==> src/rtl/ctrlu_mc.sv <==
// Multi-cycle RV32I(+M) control unit: fetch/decode/execute sequencing, data-memory
// handshake with timeout, optional MDU hand-off and trap/halt handling.
module ctrlu_mc #(
  parameter int unsigned M_EXT       = 0,
  parameter int unsigned HALT_ON_ILL = 1,
  parameter int unsigned TMO_CYC     = 16
) (
  input  logic        i_clk,
  input  logic        i_reset,
  input  logic [31:0] i_instr,
  input  logic        i_br_less,
  input  logic        i_br_equal,
  input  logic        i_imem_ack,
  input  logic        i_dmem_ack,
  input  logic        i_mdu_done,
  output logic        o_imem_req,
  output logic        o_ir_en,
  output logic        o_pc_sel,
  output logic        o_pc_en,
  output logic        o_rd_wren,
  output logic        o_insn_vld,
  output logic        o_br_un,
  output logic        o_opa_sel,
  output logic        o_opb_sel,
  output logic [3:0]  o_alu_op,
  output logic        o_mem_req,
  output logic        o_mem_wren,
  output logic        o_mem_un,
  output logic [3:0]  o_mask,
  output logic [1:0]  o_wb_sel,
  output logic        o_mdu_start,
  output logic [2:0]  o_mdu_op,
  output logic        o_mdu_sel,
  output logic        o_illegal,
  output logic        o_bus_err,
  output logic        o_halt
);

  typedef enum logic [2:0] {
    StFetch, StDecode, StExec, StMem, StMdu, StTrap, StHalt
  } state_e;

  localparam logic [7:0] TmoLim = 8'(TMO_CYC);

  state_e     state_q, state_d;
  logic [7:0] wait_q, wait_d;
  logic       bus_err_q, bus_err_d;
  logic       mdu_first_q, mdu_first_d;

  logic [6:0] opcode, funct7;
  logic [2:0] funct3;
  logic       is_lui, is_auipc, is_jal, is_jalr, is_br, is_load, is_store, is_opimm, is_op;
  logic       is_mtype, legal, br_taken, alt_op, expired;
  logic [3:0] alu_dec;
  logic       unused_instr;

  assign opcode       = i_instr[6:0];
  assign funct3       = i_instr[14:12];
  assign funct7       = i_instr[31:25];
  assign unused_instr = ^{i_instr[24:15], i_instr[11:7]};

  assign is_lui   = opcode == 7'b0110111;
  assign is_auipc = opcode == 7'b0010111;
  assign is_jal   = opcode == 7'b1101111;
  assign is_jalr  = opcode == 7'b1100111;
  assign is_br    = opcode == 7'b1100011;
  assign is_load  = opcode == 7'b0000011;
  assign is_store = opcode == 7'b0100011;
  assign is_opimm = opcode == 7'b0010011;
  assign is_op    = opcode == 7'b0110011;
  assign is_mtype = is_op && (funct7 == 7'b0000001);

  always_comb begin
    legal = 1'b0;
    if (is_lui || is_auipc || is_jal) begin
      legal = 1'b1;
    end else if (is_jalr) begin
      legal = funct3 == 3'b000;
    end else if (is_br) begin
      legal = funct3[2:1] != 2'b01;
    end else if (is_load) begin
      legal = funct3 inside {3'b000, 3'b001, 3'b010, 3'b100, 3'b101};
    end else if (is_store) begin
      legal = funct3 inside {3'b000, 3'b001, 3'b010};
    end else if (is_opimm) begin
      if (funct3 == 3'b001)      legal = funct7 == 7'b0000000;
      else if (funct3 == 3'b101) legal = funct7 inside {7'b0000000, 7'b0100000};
      else                       legal = 1'b1;
    end else if (is_op) begin
      legal = (funct7 == 7'b0000000) ||
              ((funct7 == 7'b0100000) && (funct3 inside {3'b000, 3'b101})) ||
              (is_mtype && (M_EXT != 0));
    end
  end

  // funct7[5] selects SUB (register form only) and SRA/SRAI.
  assign alt_op  = funct7[5] && ((is_op && funct3 == 3'b000) ||
                                 ((is_op || is_opimm) && funct3 == 3'b101));
  assign alu_dec = (is_op || is_opimm) ? {alt_op, funct3} : 4'b0000;
  assign expired = (wait_q + 8'd1) == TmoLim;

  always_comb begin
    br_taken = 1'b0;
    case (funct3)
      3'b000:         br_taken = i_br_equal;
      3'b001:         br_taken = !i_br_equal;
      3'b100, 3'b110: br_taken = i_br_less;
      3'b101, 3'b111: br_taken = !i_br_less;
      default:        br_taken = 1'b0;
    endcase
  end

  always_comb begin
    state_d     = state_q;
    wait_d      = wait_q;
    bus_err_d   = bus_err_q;
    mdu_first_d = 1'b0;
    o_imem_req  = 1'b0;
    o_ir_en     = 1'b0;
    o_pc_sel    = 1'b0;
    o_pc_en     = 1'b0;
    o_rd_wren   = 1'b0;
    o_insn_vld  = 1'b0;
    o_br_un     = 1'b0;
    o_opa_sel   = 1'b0;
    o_opb_sel   = 1'b0;
    o_alu_op    = 4'b0000;
    o_mem_req   = 1'b0;
    o_mem_wren  = 1'b0;
    o_mem_un    = 1'b0;
    o_mask      = 4'b0000;
    o_wb_sel    = 2'b00;
    o_mdu_start = 1'b0;
    o_mdu_op    = 3'b000;
    o_mdu_sel   = 1'b0;
    o_illegal   = 1'b0;
    o_bus_err   = 1'b0;
    o_halt      = 1'b0;

    if (state_q inside {StDecode, StExec, StMem, StMdu}) begin
      o_opa_sel = is_auipc || is_jal || is_br;
      o_opb_sel = !is_op;
      o_alu_op  = alu_dec;
      o_br_un   = is_br && (funct3[2:1] == 2'b11);
      o_pc_sel  = is_jal || is_jalr;
      if (is_load)                o_wb_sel = 2'b01;
      else if (is_lui)            o_wb_sel = 2'b10;
      else if (is_jal || is_jalr) o_wb_sel = 2'b11;
    end

    unique case (state_q)
      StFetch: begin
        o_imem_req = 1'b1;
        if (i_imem_ack) begin
          o_ir_en = 1'b1;
          state_d = StDecode;
        end
      end
      StDecode: begin
        if (!legal) begin
          state_d   = StTrap;
          bus_err_d = 1'b0;
        end else if (is_load || is_store) begin
          state_d = StMem;
          wait_d  = 8'd0;
        end else if (is_mtype) begin
          state_d     = StMdu;
          mdu_first_d = 1'b1;
        end else begin
          state_d = StExec;
        end
      end
      StExec: begin
        o_pc_en    = 1'b1;
        o_insn_vld = 1'b1;
        o_rd_wren  = !is_br;
        if (is_br) o_pc_sel = br_taken;
        state_d = StFetch;
      end
      StMem: begin
        o_mem_req  = 1'b1;
        o_mem_wren = is_store;
        o_mem_un   = is_load && funct3[2];
        case (funct3[1:0])
          2'b00:   o_mask = 4'b0001;
          2'b01:   o_mask = 4'b0011;
          default: o_mask = 4'b1111;
        endcase
        // An ack arriving in the expiry cycle still retires normally.
        if (i_dmem_ack) begin
          o_pc_en    = 1'b1;
          o_insn_vld = 1'b1;
          o_rd_wren  = is_load;
          state_d    = StFetch;
        end else if (expired) begin
          state_d   = StTrap;
          bus_err_d = 1'b1;
        end else begin
          wait_d = wait_q + 8'd1;
        end
      end
      StMdu: begin
        o_mdu_start = mdu_first_q;
        o_mdu_op    = funct3;
        if (i_mdu_done) begin
          o_rd_wren  = 1'b1;
          o_pc_en    = 1'b1;
          o_insn_vld = 1'b1;
          o_mdu_sel  = 1'b1;
          state_d    = StFetch;
        end
      end
      StTrap: begin
        o_illegal = !bus_err_q;
        o_bus_err = bus_err_q;
        if (HALT_ON_ILL != 0) begin
          state_d = StHalt;
        end else begin
          o_pc_en = 1'b1;
          state_d = StFetch;
        end
      end
      StHalt: begin
        o_halt = 1'b1;
      end
      default: state_d = StFetch;
    endcase

    if (i_reset) begin
      o_imem_req  = 1'b0;
      o_ir_en     = 1'b0;
      o_pc_sel    = 1'b0;
      o_pc_en     = 1'b0;
      o_rd_wren   = 1'b0;
      o_insn_vld  = 1'b0;
      o_br_un     = 1'b0;
      o_opa_sel   = 1'b0;
      o_opb_sel   = 1'b0;
      o_alu_op    = 4'b0000;
      o_mem_req   = 1'b0;
      o_mem_wren  = 1'b0;
      o_mem_un    = 1'b0;
      o_mask      = 4'b0000;
      o_wb_sel    = 2'b00;
      o_mdu_start = 1'b0;
      o_mdu_op    = 3'b000;
      o_mdu_sel   = 1'b0;
      o_illegal   = 1'b0;
      o_bus_err   = 1'b0;
      o_halt      = 1'b0;
    end
  end

  always_ff @(posedge i_clk) begin
    if (i_reset) begin
      state_q     <= StFetch;
      wait_q      <= 8'd0;
      bus_err_q   <= 1'b0;
      mdu_first_q <= 1'b0;
    end else begin
      state_q     <= state_d;
      wait_q      <= wait_d;
      bus_err_q   <= bus_err_d;
      mdu_first_q <= mdu_first_d;
    end
  end

endmodule

==> config.mk <==
export PLATFORM = asap7
export DESIGN_NAME = ctrlu_mc
export DESIGN_NICKNAME = d
export VERILOG_FILES = /design/src/rtl/ctrlu_mc.sv
export SDC_FILE = /design/constraint.sdc
export NUM_CORES = 1
export LEC_CHECK = 0
export ABC_CLOCK_PERIOD_IN_PS = 875
export BUFFER_PORTS_ARGS = -buffer_cell BUFx2_ASAP7_75t_R
export CAP_MARGIN = 20
export CORE_ASPECT_RATIO = 1.5
export CORE_UTILIZATION = 45
export CORNER = WC
export DETAILED_ROUTE_END_ITERATION = 12
export PLACE_DENSITY = 0.82
export SYNTH_ARGS = -nofsm -noshare
export SYNTH_HDL_FRONTEND = slang
export SYNTH_SLANG_ARGS = --single-unit
==> constraint.sdc <==
# times in ps, capacitances in fF
create_clock -name i_clk -period 875 [get_ports i_clk]
set_clock_uncertainty 10 [all_clocks]
set_input_delay 43.75 -clock i_clk [delete_from_list [all_inputs] [get_ports i_clk]]
set_output_delay 43.75 -clock i_clk [all_outputs]
set_load 1 [all_outputs]
==> results of run 1 <==
## metal layers
| layer | routed length (um) | up-vias |
|---|---|---|
| M6 | 0 | 0 |
| M7 | 0 | - |
| M3 | 283 | 136 |
| M4 | 58 | 31 |
| M2 | 161 | 1080 |
| M1 | - | 813 |
| M5 | 29 | 0 |
## kinds of logic after synthesis
family                    after synthesis
and+or+nand+nor                        93
buffers and inverters                  49
xor gates and xnor gates                4
other                                   1
AOI/OAI and AO/OA                      52
DFF                                    13
## worst register-to-register path, stage delays in order (launching register included)
cell,delay (ps)
DFFHQNx1_ASAP7_75t_R,135
INVx2_ASAP7_75t_R,46
OR5x1_ASAP7_75t_R,71
AO21x2_ASAP7_75t_R,64
OR5x1_ASAP7_75t_R,80
INVx1_ASAP7_75t_R,15
AO221x1_ASAP7_75t_R,28
## how the worst max path moves through the flow
| stage | endpoint | cells after the start | startpoint | slack (ps) |
|---|---|---|---|---|
| 2_1_floorplan | wait_q[7]$_SDFFE_PP0P_ | 7 | wait_q[1]$_SDFFE_PP0P_ | 437 |
| 4_1_cts | o_alu_op[3] | 6 | state_q[2]$_SDFFE_PP0P_ | 321 |
| 6_report | o_alu_op[3] | 6 | state_q[2]$_SDFFE_PP0P_ | 313 |
| 3_3_place_gp | o_alu_op[3] | 6 | state_q[2]$_SDFFE_PP0P_ | 400 |
| 3_5_place_dp | o_alu_op[3] | 6 | state_q[2]$_SDFFE_PP0P_ | 398 |
| 5_1_grt | o_alu_op[3] | 6 | state_q[2]$_SDFFE_PP0P_ | 298 |
## sequential cells by signal (all words and copies together), names as in the netlist
register	cells
wait_q	8
mdu_first_q	1
bus_err_q	1
state_q	3
## cell usage in the layout (no fill, tap or decap), drive strengths merged, types with 2 or more instances in the layout
cell	instances
BUF	57
INV	27
AND3	20
NOR2	16
AO21	15
AND2	13
DFFHQN	13
NAND2	10
AND4	10
OR3	9
OA21	8
AO32	6
OA211	6
OR2	5
OR4	5
AO221	4
AOI211	4
XNOR2	3
OAI21	2
NOR3	2
AO31	2
OR5	2
## cell usage after synthesis, drive strengths merged (5+ instances only)
library cell  instances  share of area [%]
AND2                 13                4.9
AND3                 20                7.6
AND4                 10                4.7
AO21                 15                5.7
AO32                  6                3.0
BUF                  22                9.8
DFFHQN               13                 16
INV                  27                5.6
NAND2                10                3.8
NOR2                 16                6.3
OA21                  8                3.5
OA211                 6                3.0
OR2                   5                1.9
OR3                   9                3.4
OR4                   5                2.3
## power by group through the flow
stage,clock (mW),combinational (mW),sequential [mW]
5_1_grt,0.00887,0.0415,0.0211
4_1_cts,0.00827,0.0398,0.0209
2_1_floorplan,0,0.0382,0.0176
3_5_place_dp,0,0.0398,0.0215
3_3_place_gp,0,0.0393,0.0215
6_report,0.00822,0.0400,0.0210
## per-stage QoR
step | area (um2) | util (%) | instances | setup WS [ps] | hold slack, ps
finish | 26.84 | 53.77 | 311 | 312.9 | 18.51
global placement | 26.55 | 53.18 | 307 | 400.2 | 79.23
detailed placement | 26.55 | 53.18 | 307 | 397.5 | 80.85
global route | 26.84 | 53.77 | 311 | 297.9 | 19.31
CTS | 26.84 | 53.77 | 311 | 320.5 | 19.25
floorplan | 23.09 | - | 212 | 436.6 | 58.36
## cell type report
class | count | area share, %
inverters | 27 | 4.834
repair buffers | 53 | 14.39
multi-input cells | 149 | 58.45
clock buffers | 4 | 1.086
flip-flops and latches | 13 | 14.12
tie cells | 1 | 0.1630
well taps | 64 | 6.953
==> qor.csv, run 1 <==
stage,metric,value,unit
sta,setup_tns,0,ps
route,first_pass_iters,2,
worst_setup_path,worst-setup-path-type,flip-flop to output pin,
logic_synthesis,synth_xor_area_share,2.778,%
logic_synthesis,synth_warnings,1,
logic_synthesis,synth-seq-cells,13,
status,outcome,finished clean,
sta,finalSetupViolCount,0,
logic_synthesis,synthesized_instance_count,212,
clock_tree,hold_buffers,0,
floorplan,chipWidth,7.849,um
min_path,holdPathStages,2,
worst_setup_path,crit_path_max_incr_delay,139,ps
clock_tree,cts_made_buffers,3,
global_routing,global_route.usage.m3,17.74,%
power,power_frac_comb,57.8,%
power,leakagePower,349.9,nW
worst_setup_path,crit-reg2reg-launch,state_q[1]$_SDFFE_PP0P_,
floorplan,initial_utilization,46.26,%
power,power.switching_fraction,42.50,%
place,buffer_ports.inserted,53,
power,internal_power,0.03947,mW
sta,report.final.hold_viol_count,0,
power,power.share.sequential,30.3,%
worst_setup_path,worstRegToRegCells,6,
worst_setup_path,crit_fanout,11,
clock_tree,cts_tree,done,
worst_setup_path,critical_path_required,821,ps
power,net-switching-power,0.02943,mW
logic_synthesis,sequential_fraction_of_the_synthesis_area,16.41,%
layout,num-fill-cells,302,
logic_synthesis,asyncSetResetFlopFracSynth,0,%
layout,multi_input_area,15.69,um2
floorplan,die_area,84.57,um2
floorplan,rows,32,
floorplan,top_level_ports,69,
clock_tree,clock_sink_count,13,
global_routing,wire_length_of_the_first_global_routing_pass,848,um
clock_tree,cts_htree_levels,1,
clock_tree,postCtsResizedCells,0,
power,clock_power_share,11.9,%
clock_tree,max-clock-path-buffers,2,
power,ir_drop,1.618,mV
worst_setup_path,cp_num_buf_inv,2,
route,routed_wl,533,um
power,pwr_density_cell,2580,mW/mm2
logic_synthesis,synth_comb_area_leader,simple AND/OR/NAND/NOR gates,
layout,register_area,3.791,um2
min_path,worst_hold_startpoint,i_reset,
worst_setup_path,worstSetupStartpointType,flip-flop,
power,totalPowerFinal,0.06924,mW
sta,period_share,64.24,%
place,gp_congestion,0.5180,
logic_synthesis,postSynthAreaPerCell,0.1089,um2
layout,final_layout_size_suffix_gt1_share,44.94,%
global_routing,m2_demand_to_capacity_share_in_global_routing,13.79,%
logic_synthesis,synth_compound_area_share,27.21,%
min_path,hold_class,input pin to flip-flop,
sta,rsz0062_at_grt,no,
route,route.detailed.vias_per_inst,6.624,
worst_setup_path,crit_path_cell_trace,INVx1 -> XNOR2x2 -> AND2x2 -> AND3x1 -> AND4x1 -> BUFx2,
clock_tree,clkLatencyLatePin,63,ps
worst_setup_path,critical_path.endpoint_type,output pin,
place,detailed_place_hpwl,438.1,um
worst_setup_path,rrSetupSlack,407,ps
global_routing,grt_util_m4,2.896,%
worst_setup_path,critical_path.top_delay_family,simple AND/OR/NAND/NOR gates,
min_path,hold_end,bus_err_q$_SDFFE_PP0P_,
sta,final_max_slew_viol_count,0,
global_routing,globalRouteOverflowTotal,0,
worst_setup_path,worstReg2RegEnd,wait_q[2]$_SDFFE_PP0P_,
global_routing,global_route.peak_usage_layer,M3,
worst_setup_path,slowest_cell_on_the_critical_path,DFFHQNx1_ASAP7_75t_R,
layout,layout.nets,287,
layout,num_antenna_cells,0,
logic_synthesis,synth-simple-area-share,37.94,%
sta,finalWorstPathRequiredPeriod,562.1,ps
route,post-route-drc-count,0,
logic_synthesis,ys_types,42,
route,final_antenna_net_count,0,
global_routing,grt_util_all_layers,7.880,%
global_routing,grt_max_degree,16,
sta,tightest_slew,166.6,ps
floorplan,fp.dieH,10.77,um
layout,areaGrowthSynthToFinish,16.22,%
clock_tree,cts.clk_slew.worst_paths,38,ps
sta,fmax,1779,MHz
global_routing,number_of_global_route_vias_before_repair,1998,
floorplan,placeableCoreArea,49.92,um2
logic_synthesis,synthesis.area,23.10,um2
clock_tree,post_cts_setup_buffers,0,
route,drt-initial-drc-count,62,
clock_tree,root_buffer,BUFx2_ASAP7_75t_R,
worst_setup_path,worstPathArrival,508,ps
sta,slew_headroom,47.92,%
route,dr_total_vias,2060,
flow_run,max_cap_violations,0,
logic_synthesis,mappedNetlistNets,251,
logic_synthesis,synth_top_flop_cell,DFFHQNx1_ASAP7_75t_R,
route,wl_per_cell,1.714,um
logic_synthesis,yosys.area_share.adder,0,%
No activity file was read; power rests on OpenSTA's default activity.
==> run 2: changes to the inputs <==
--- a/config.mk
+++ b/config.mk
@@ -5,14 +5,15 @@
 export SDC_FILE = /design/constraint.sdc
 export NUM_CORES = 1
 export LEC_CHECK = 0
-export ABC_CLOCK_PERIOD_IN_PS = 875
+export ABC_AREA = 1
+export ABC_CLOCK_PERIOD_IN_PS = 540
 export BUFFER_PORTS_ARGS = -buffer_cell BUFx2_ASAP7_75t_R
 export CAP_MARGIN = 20
 export CORE_ASPECT_RATIO = 1.5
 export CORE_UTILIZATION = 45
 export CORNER = WC
 export DETAILED_ROUTE_END_ITERATION = 12
-export PLACE_DENSITY = 0.82
+export PLACE_DENSITY = 0.81
 export SYNTH_ARGS = -nofsm -noshare
 export SYNTH_HDL_FRONTEND = slang
 export SYNTH_SLANG_ARGS = --single-unit
==> constraint.sdc (replaced) <==
# times in ps, capacitances in fF
create_clock -name i_clk -period 540 [get_ports i_clk]
set_clock_uncertainty 10 [all_clocks]
set_input_delay 27 -clock i_clk [delete_from_list [all_inputs] [get_ports i_clk]]
set_output_delay 27 -clock i_clk [all_outputs]
set_load 1 [all_outputs]
==> run 2 against run 1 <==
- first-iteration DRC count down 53%
- setup slack worse by 270 ps
- non-clock buffer count up 2
- sequential cell count unchanged
- register-to-register slack worse by 330 ps
- global-route usage down 0.95 points
- total power up 59%
- utilization up 1.5 points
- synthesized cell count up 9.9%
- combinational power up 65%
- wire length down 5.6%
- critical endpoint is now o_br_un
- largest power group unchanged
==> qor.csv, run 2 <==
stage,metric,value,unit,change
route,route.detailed.vias_per_inst,5.799,,-12%
layout,final_layout_size_suffix_gt1_share,43.21,%,-1.7 points
global_routing,number_of_global_route_vias_before_repair,2054,,+2.8%
logic_synthesis,synth-seq-cells,13,,unchanged
min_path,holdPathStages,4,,+2
power,totalPowerFinal,0.1102,mW,+59%
clock_tree,cts_htree_levels,1,,unchanged
sta,setup_tns,0,ps,unchanged
worst_setup_path,worstSetupPathDepth,6,,unchanged
logic_synthesis,yosys_top_cell_area_share,14.56,%,-1.9 points
sta,rsz0062_at_grt,no,,
worst_setup_path,rrSetupSlack,77,ps,-331 ps
logic_synthesis,netlist_top_cells_count,"INVx1_ASAP7_75t_R, AND3x1_ASAP7_75t_R, NOR2x1_ASAP7_75t_R, NAND2x1_ASAP7_75t_R, DFFHQNx1_ASAP7_75t_R",,
logic_synthesis,synth_top_flop_cell,DFFHQNx1_ASAP7_75t_R,,
logic_synthesis,synth_most_common_cell,INVx1_ASAP7_75t_R,,
global_routing,grt_util_all_layers,6.932,%,-0.95 points
global_routing,globalRouteOverflowTotal,0,,unchanged
layout,num-fill-cells,325,,+7.6%
clock_tree,root_buffer,BUFx2_ASAP7_75t_R,,
clock_tree,clkLatencyLatePin,61,ps,about the same
floorplan,placeableCoreArea,56.51,um2,+13%
floorplan,initial_utilization,46.08,%,-0.18 points
sta,final_max_slew_viol_count,0,,unchanged
worst_setup_path,crit_fanout,7,,-4
worst_setup_path,critical_path_required,503,ps,-318 ps
worst_setup_path,worst-setup-path-type,flip-flop to output pin,,
worst_setup_path,worstPathArrival,456,ps,-53 ps
layout,largest_reg_flops,8,,unchanged
power,leakagePower,394.7,nW,+13%
logic_synthesis,ys_types,34,,-19%
sta,report.final.hold_viol_count,0,,unchanged
layout,biggest_registers_after_layout,"wait_q x8, state_q x3",,
worst_setup_path,slowest_cell_on_the_critical_path,DFFHQNx1_ASAP7_75t_R,,
route,routed_wl,503,um,-5.6%
route,final_antenna_net_count,0,,unchanged
logic_synthesis,sequential_fraction_of_the_synthesis_area,14.56,%,-1.9 points
sta,finalWorstPathRequiredPeriod,492.6,ps,
logic_synthesis,synth_largest_area_cell,DFFHQNx1_ASAP7_75t_R,,
worst_setup_path,critical_path.top_delay_family,simple AND/OR/NAND/NOR gates,,
clock_tree,cts_tree,done,,
layout,layout_commonest_cell,BUFx2_ASAP7_75t_R,,
place,buffer_ports.inserted,53,,unchanged
power,pwr_density_cell,3529,mW/mm2,+37%
layout,areaGrowthSynthToFinish,19.88,%,
sta,finalSetupViolCount,0,,unchanged
worst_setup_path,crit_path_max_incr_delay,106,ps,-33 ps
clock_tree,cts_made_buffers,3,,unchanged
worst_setup_path,worstReg2RegEnd,wait_q[4]$_SDFFE_PP0P_,,
global_routing,grt_max_degree,16,,unchanged
clock_tree,max-clock-path-buffers,2,,unchanged
status,outcome,finished clean,,
worst_setup_path,crit-reg2reg-launch,state_q[0]$_SDFFE_PP0P_,,
worst_setup_path,critPathCapture,o_br_un,,
worst_setup_path,critical_path.endpoint_type,output pin,,
layout,num_antenna_cells,0,,unchanged
floorplan,chipWidth,8.211,um,+4.6%
sta,period_share,91.23,%,
route,post-route-drc-count,0,,unchanged
worst_setup_path,crit_path_cell_trace,INVx2 -> AND3x1 -> NOR3x1 -> NOR2x1 -> AND4x1 -> BUFx2,,
flow_run,max_cap_violations,0,,unchanged
worst_setup_path,worstSetupStartpointType,flip-flop,,
logic_synthesis,synthesis.area,26.04,um2,+13%
floorplan,top_level_ports,69,,unchanged
route,wl_per_cell,1.445,um,-16%
layout,layout.core_utilization,55.24,%,+1.5 points
floorplan,fp.dieH,11.32,um,+5.0%
logic_synthesis,synthesized_instance_count,233,,+9.9%
route,dr_total_vias,2018,,-2.0%
clock_tree,postCtsResizedCells,0,,unchanged
layout,layout.cells.most_common_list,"BUFx2_ASAP7_75t_R, INVx1_ASAP7_75t_R, AND3x1_ASAP7_75t_R, NOR2x1_ASAP7_75t_R, NAND2x1_ASAP7_75t_R",,
sta,tightest_slew,154.6,ps,-12.03 ps
sta,slew_headroom,51.68,%,+3.8 points
power,ir_drop,1.017,mV,-37%
layout,layout.nets,320,,+11%
sta,finalHoldWorstSlack,20.89,ps,+2.373 ps
worst_setup_path,worstRegToRegCells,8,,+2
logic_synthesis,asyncSetResetFlopFracSynth,0,%,unchanged
place,detailed_place_hpwl,437.9,um,about the same
clock_tree,cts.clk_slew.worst_paths,36,ps,-2 ps
route,drt-initial-drc-count,29,,-53%
sta,fmax,2030,MHz,
place,gp_congestion,0.5097,,-1.6%
logic_synthesis,postSynthAreaPerCell,0.1118,um2,+2.6%
logic_synthesis,netlist_top_cells_area,"DFFHQNx1_ASAP7_75t_R, AND3x1_ASAP7_75t_R, NOR2x1_ASAP7_75t_R",,
logic_synthesis,synth_warnings,1,,unchanged
worst_setup_path,cp_num_buf_inv,2,,unchanged
floorplan,die_area,92.92,um2,+9.9%
layout,largest_register,wait_q,,
route,first_pass_iters,2,,unchanged
global_routing,wire_length_of_the_first_global_routing_pass,852,um,+0.47%
logic_synthesis,mappedNetlistNets,272,,+8.4%
min_path,hold_class,input pin to flip-flop,,
clock_tree,clock_sink_count,13,,unchanged
floorplan,rows,34,,+6.3%
clock_tree,post_cts_setup_buffers,0,,unchanged
worst_setup_path,worst_setup_path_startpoint,state_q[2]$_SDFFE_PP0P_,,
==> run 2: changes by cell type after synthesis, moves of 9 or more <==
cell	change
OAI21x1_ASAP7_75t_R	+10
AOI21x1_ASAP7_75t_R	+11
INVx2_ASAP7_75t_R	+10
AO21x1_ASAP7_75t_R	-9
==> run 2: cell families after synthesis <==
kind of cell           share of synthesized area [%]
flip-flops                                     14.56
buffers and inverters                          12.54
AND/OR/NAND/NOR                                50.28
AO/OA/AOI/OAI                                  19.37
XOR/XNOR                                       3.080
other                                         0.1680
==> run 2: power breakdown <==
group / switching [mW] / internal, mW
Combinational: 0.0394 / 0.0265
Sequential: 0.00412 / 0.0267
Clock: 0.00725 / 0.00584
==> run 2: worst reg2reg max path, stage delays in order (launching register included) <==
cell	delay [ps]
DFFHQNx1_ASAP7_75t_R	118
INVx1_ASAP7_75t_R	41
AND3x2_ASAP7_75t_R	64
AOI21x1_ASAP7_75t_R	29
AOI21x1_ASAP7_75t_R	38
INVx4_ASAP7_75t_R	35
AOI21x1_ASAP7_75t_R	58
NAND2x1_ASAP7_75t_R	30
AOI21x1_ASAP7_75t_R	21
==> run 2: timing repair <==
| item | 4_1_cts | 5_1_grt |
|---|---|---|
| hold buffers | 1 | 0 |
| hold endpoints to repair | 4 | 0 |
| setup endpoints to repair | 0 | 0 |
==> run 2: area by class of cell <==
| type | instances | area (um2) | share of cell area, % |
|---|---|---|---|
| Tie cell | 1 | 0.04374 | 0.1401 |
| Multi-Input combinational cell | 163 | 18.94 | 60.67 |
| Tap cell | 68 | 1.983 | 6.352 |
| Timing Repair Buffer | 55 | 4.010 | 12.84 |
| Sequential cell | 13 | 3.791 | 12.14 |
| Inverter | 44 | 2.158 | 6.913 |
| Clock buffer | 4 | 0.2916 | 0.9341 |
==> run 2: metal layers <==
layer	part of all wire, %	wire (um)	vias to the layer above	global-route usage, %
M5	4.4	22	0	2.432
M7	0	0	-	0
M1	-	-	839	-
M2	33	167	1059	12.68
M4	6.4	32	28	1.299
M3	56	281	92	16.79
M6	0	0	0	0
==> run 2: through the flow <==
step / worst slack, ps / std cells / instance area [um2]
final: 47.38 / 348 / 31.22
after global routing: 27.78 / 348 / 31.22
after CTS: 46.63 / 348 / 31.22
after detailed placement: 80.36 / 343 / 30.85
after global placement: 83.99 / 343 / 30.85
after floorplan: 117.7 / 233 / 26.04
==> run 2: worst min path at each step <==
stage	from	to	slack (ps)
after floorplan	i_reset	wait_q[5]$_SDFFE_PP0P_	51
after global placement	i_reset	wait_q[2]$_SDFFE_PP0P_	73
final	i_imem_ack	state_q[0]$_SDFFE_PP0P_	21
after CTS	i_imem_ack	state_q[0]$_SDFFE_PP0P_	20
after global routing	i_imem_ack	state_q[0]$_SDFFE_PP0P_	21
after detailed placement	i_reset	wait_q[5]$_SDFFE_PP0P_	72
==> run 3: changes to the inputs <==
--- a/config.mk
+++ b/config.mk
@@ -12,8 +12,10 @@
 export CORE_ASPECT_RATIO = 1.5
 export CORE_UTILIZATION = 45
 export CORNER = WC
+export CTS_BUF_LIST = BUFx2_ASAP7_75t_R BUFx4_ASAP7_75t_R BUFx8_ASAP7_75t_R
 export DETAILED_ROUTE_END_ITERATION = 12
 export PLACE_DENSITY = 0.81
+export REMOVE_ABC_BUFFERS = 1
 export SYNTH_ARGS = -nofsm -noshare
 export SYNTH_HDL_FRONTEND = slang
 export SYNTH_SLANG_ARGS = --single-unit
==> run 3 against run 2 <==
- clock-buffer cell count stayed put
- critical path depth stayed put
- utilization down 0.13 points
- sequential power about the same
- sequential share of layout area about the same
- worst hold slack got worse by 2.7 ps
- design area is 0.23% lower
==> qor.csv, run 3 (synthesis gave the netlist of run 2 again) <==
stage,metric,value,unit,change
flow_run,max_cap_violations,0,,unchanged
layout,layout.core_utilization,55.11,%,-0.13 points
worst_setup_path,crit_fanout,7,,unchanged
sta,setup_tns,0,ps,unchanged
floorplan,placeableCoreArea,56.51,um2,unchanged
floorplan,top_level_ports,69,,unchanged
route,routed_wl,503,um,unchanged
place,detailed_place_hpwl,441.7,um,+0.87%
layout,num_antenna_cells,0,,unchanged
clock_tree,cts.clk_slew.worst_paths,38,ps,about the same
global_routing,number_of_global_route_vias_before_repair,2041,,-0.63%
route,dr_total_vias,1948,,-3.5%
layout,largest_reg_flops,8,,unchanged
layout,final_layout_size_suffix_gt1_share,43.01,%,-0.20 points
power,net-switching-power,0.05049,mW,-0.50%
worst_setup_path,worstRegToRegCells,8,,unchanged
worst_setup_path,critical_path.endpoint_type,output pin,,
global_routing,grt_util_all_layers,6.934,%,about the same
sta,rsz0062_at_grt,no,,
sta,fmax,2018,MHz,-0.60%
power,power.switching_fraction,45.96,%,-0.098 points
min_path,holdPathStages,4,,unchanged
floorplan,chipWidth,8.211,um,unchanged
clock_tree,cts_made_buffers,3,,unchanged
layout,num-fill-cells,321,,-1.2%
sta,finalWorstPathRequiredPeriod,495.6,ps,+2.976 ps
global_routing,wire_length_of_the_first_global_routing_pass,847,um,-0.59%
floorplan,initial_utilization,46.08,%,unchanged
min_path,hold_end,state_q[0]$_SDFFE_PP0P_,,
route,detail_route.wirelength.m2,153,um,-8.4%
floorplan,rows,34,,unchanged
sta,report.final.hold_viol_count,0,,unchanged
layout,areaGrowthSynthToFinish,19.60,%,
route,first_pass_iters,2,,unchanged
worst_setup_path,worstSetupStartpointType,flip-flop,,
route,m3_wirelength,289,um,+2.8%
power,power.share.sequential,28.3,%,+0.3 points
worst_setup_path,critical_path_required,503,ps,about the same
global_routing,globalRouteOverflowTotal,0,,unchanged
clock_tree,cts_tree,done,,
place,gp_congestion,0.5258,,+3.2%
route,m4_layer_wire_length_in_the_routed_design,41,um,+28%
worst_setup_path,worst-setup-path-type,flip-flop to output pin,,
route,wl_per_cell,1.450,um,+0.29%
route,final_antenna_net_count,0,,unchanged
worst_setup_path,worstReg2RegEnd,wait_q[7]$_SDFFE_PP0P_,,
clock_tree,clkLatencyLatePin,62,ps,about the same
worst_setup_path,crit_path_max_incr_delay,107,ps,about the same
route,drt-initial-drc-count,16,,-45%
layout,biggest_registers_after_layout,"wait_q x8, state_q x3",,
floorplan,die_area,92.92,um2,unchanged
worst_setup_path,rrSetupSlack,74,ps,-3 ps
min_path,worst_hold_startpoint,i_imem_ack,,
status,outcome,finished clean,,
worst_setup_path,worstPathArrival,459,ps,+3 ps
sta,tightest_slew,206.6,ps,+52.01 ps
power,clock_power_share,11.9,%,about the same
global_routing,grt_max_degree,22,,+6
power,internal_power,0.05898,mW,-0.10%
sta,period_share,91.78,%,+0.55 points
sta,slew_headroom,35.43,%,-16 points
clock_tree,max-clock-path-buffers,2,,unchanged
power,ir_drop,0.9941,mV,-2.2%
power,pwr_density_cell,3528,mW/mm2,about the same
worst_setup_path,crit_path_cell_trace,INVx2 -> AND3x1 -> NOR3x1 -> NOR2x1 -> AND4x1 -> BUFx2,,
layout,largest_register,wait_q,,
layout,layout.cells.most_common_list,"BUFx2_ASAP7_75t_R, INVx1_ASAP7_75t_R, AND3x1_ASAP7_75t_R, NOR2x1_ASAP7_75t_R, NAND2x1_ASAP7_75t_R",,
layout,layout_commonest_cell,BUFx2_ASAP7_75t_R,,
worst_setup_path,slowest_cell_on_the_critical_path,DFFHQNx1_ASAP7_75t_R,,
worst_setup_path,crit-reg2reg-launch,state_q[0]$_SDFFE_PP0P_,,
clock_tree,root_buffer,BUFx2_ASAP7_75t_R,,
route,route.detailed.vias_per_inst,5.614,,-3.2%
power,leakagePower,393.7,nW,-0.24%
route,post-route-drc-count,0,,unchanged
place,buffer_ports.inserted,53,,unchanged
sta,final_max_slew_viol_count,0,,unchanged
floorplan,fp.dieH,11.32,um,unchanged
sta,finalSetupViolCount,0,,unchanged
clock_tree,cts_htree_levels,1,,unchanged
clock_tree,clock_sink_count,13,,unchanged
min_path,hold_class,input pin to flip-flop,,
power,power_frac_comb,59.8,%,-0.3 points
layout,layout.nets,319,,-0.31%
-- run 3: critical path, delay by kind of cell (launching register included) --
family | cells | cell delay [ps]
simple gates | 4 | 217
flops | 1 | 107
buf+inv | 2 | 71
-- run 3: through the flow --
step / power (mW) / worst slack (ps) / area [um2] / cells / hold WS (ps)
4_1_cts: 0.1105 / 42.67 / 31.14 / 347 / 18.22
2_1_floorplan: 0.08185 / 117.6 / 24.93 / 221 / 8.322
3_3_place_gp: 0.09728 / 81.93 / 30.78 / 342 / 71.71
5_1_grt: 0.1148 / 20.92 / 31.14 / 347 / 20.38
6_report: 0.1099 / 44.40 / 31.14 / 347 / 18.18
3_5_place_dp: 0.09779 / 76.64 / 30.78 / 342 / 72.51
-- run 3: repair_timing --
item	in CTS	in global routing
setup buffers	0	0
hold buffers	1	0
endpoints found under the hold margin	7	0
gates resized for setup	0	0
-- run 3: cell type report --
cell class                 instances  area (um2)  share of cell area [%]
timing repair buffer              54       3.937                   12.64
clock buffer                       4      0.2916                  0.9363
inverter                          44       2.158                   6.929
multi-input combinational        163       18.94                   60.81
sequential                        13       3.791                   12.17
tie                                1     0.04374                  0.1404
tap                               68       1.983                   6.367
-- run 3: worst max path at each step --
stage                             from                endpoint  slack [ps]  depth (start not counted)
2_1_floorplan  state_q[0]$_SDFFE_PP0P_  wait_q[1]$_SDFFE_PP0P_         118                          8
3_3_place_gp   state_q[0]$_SDFFE_PP0P_  wait_q[4]$_SDFFE_PP0P_          82                          8
3_5_place_dp   state_q[0]$_SDFFE_PP0P_  wait_q[4]$_SDFFE_PP0P_          77                          8
4_1_cts        state_q[2]$_SDFFE_PP0P_                 o_br_un          43                          6
5_1_grt        state_q[2]$_SDFFE_PP0P_                 o_br_un          21                          6
6_report       state_q[2]$_SDFFE_PP0P_                 o_br_un          44                          6
-- run 3: metal layers --
| layer | vias to the layer above | part of all wire (%) | global-route usage (%) |
|---|---|---|---|
| M3 | 86 | 57 | 17.38 |
| M6 | 0 | 0 | 0 |
| M2 | 1002 | 30 | 11.86 |
| M5 | 0 | 3.8 | 2.011 |
| M4 | 23 | 8.2 | 1.881 |
| M7 | - | 0 | 0 |
| M1 | 837 | - | - |
-- run 3: power groups by stage --
stage / logic [mW] / registers (mW) / clock network [mW]
after detailed placement: 0.0658 / 0.0320 / 0
final: 0.0657 / 0.0310 / 0.0131
after floorplan: 0.0505 / 0.0313 / 0
after global placement: 0.0654 / 0.0318 / 0
after global routing: 0.0693 / 0.0313 / 0.0142
after CTS: 0.0660 / 0.0310 / 0.0134
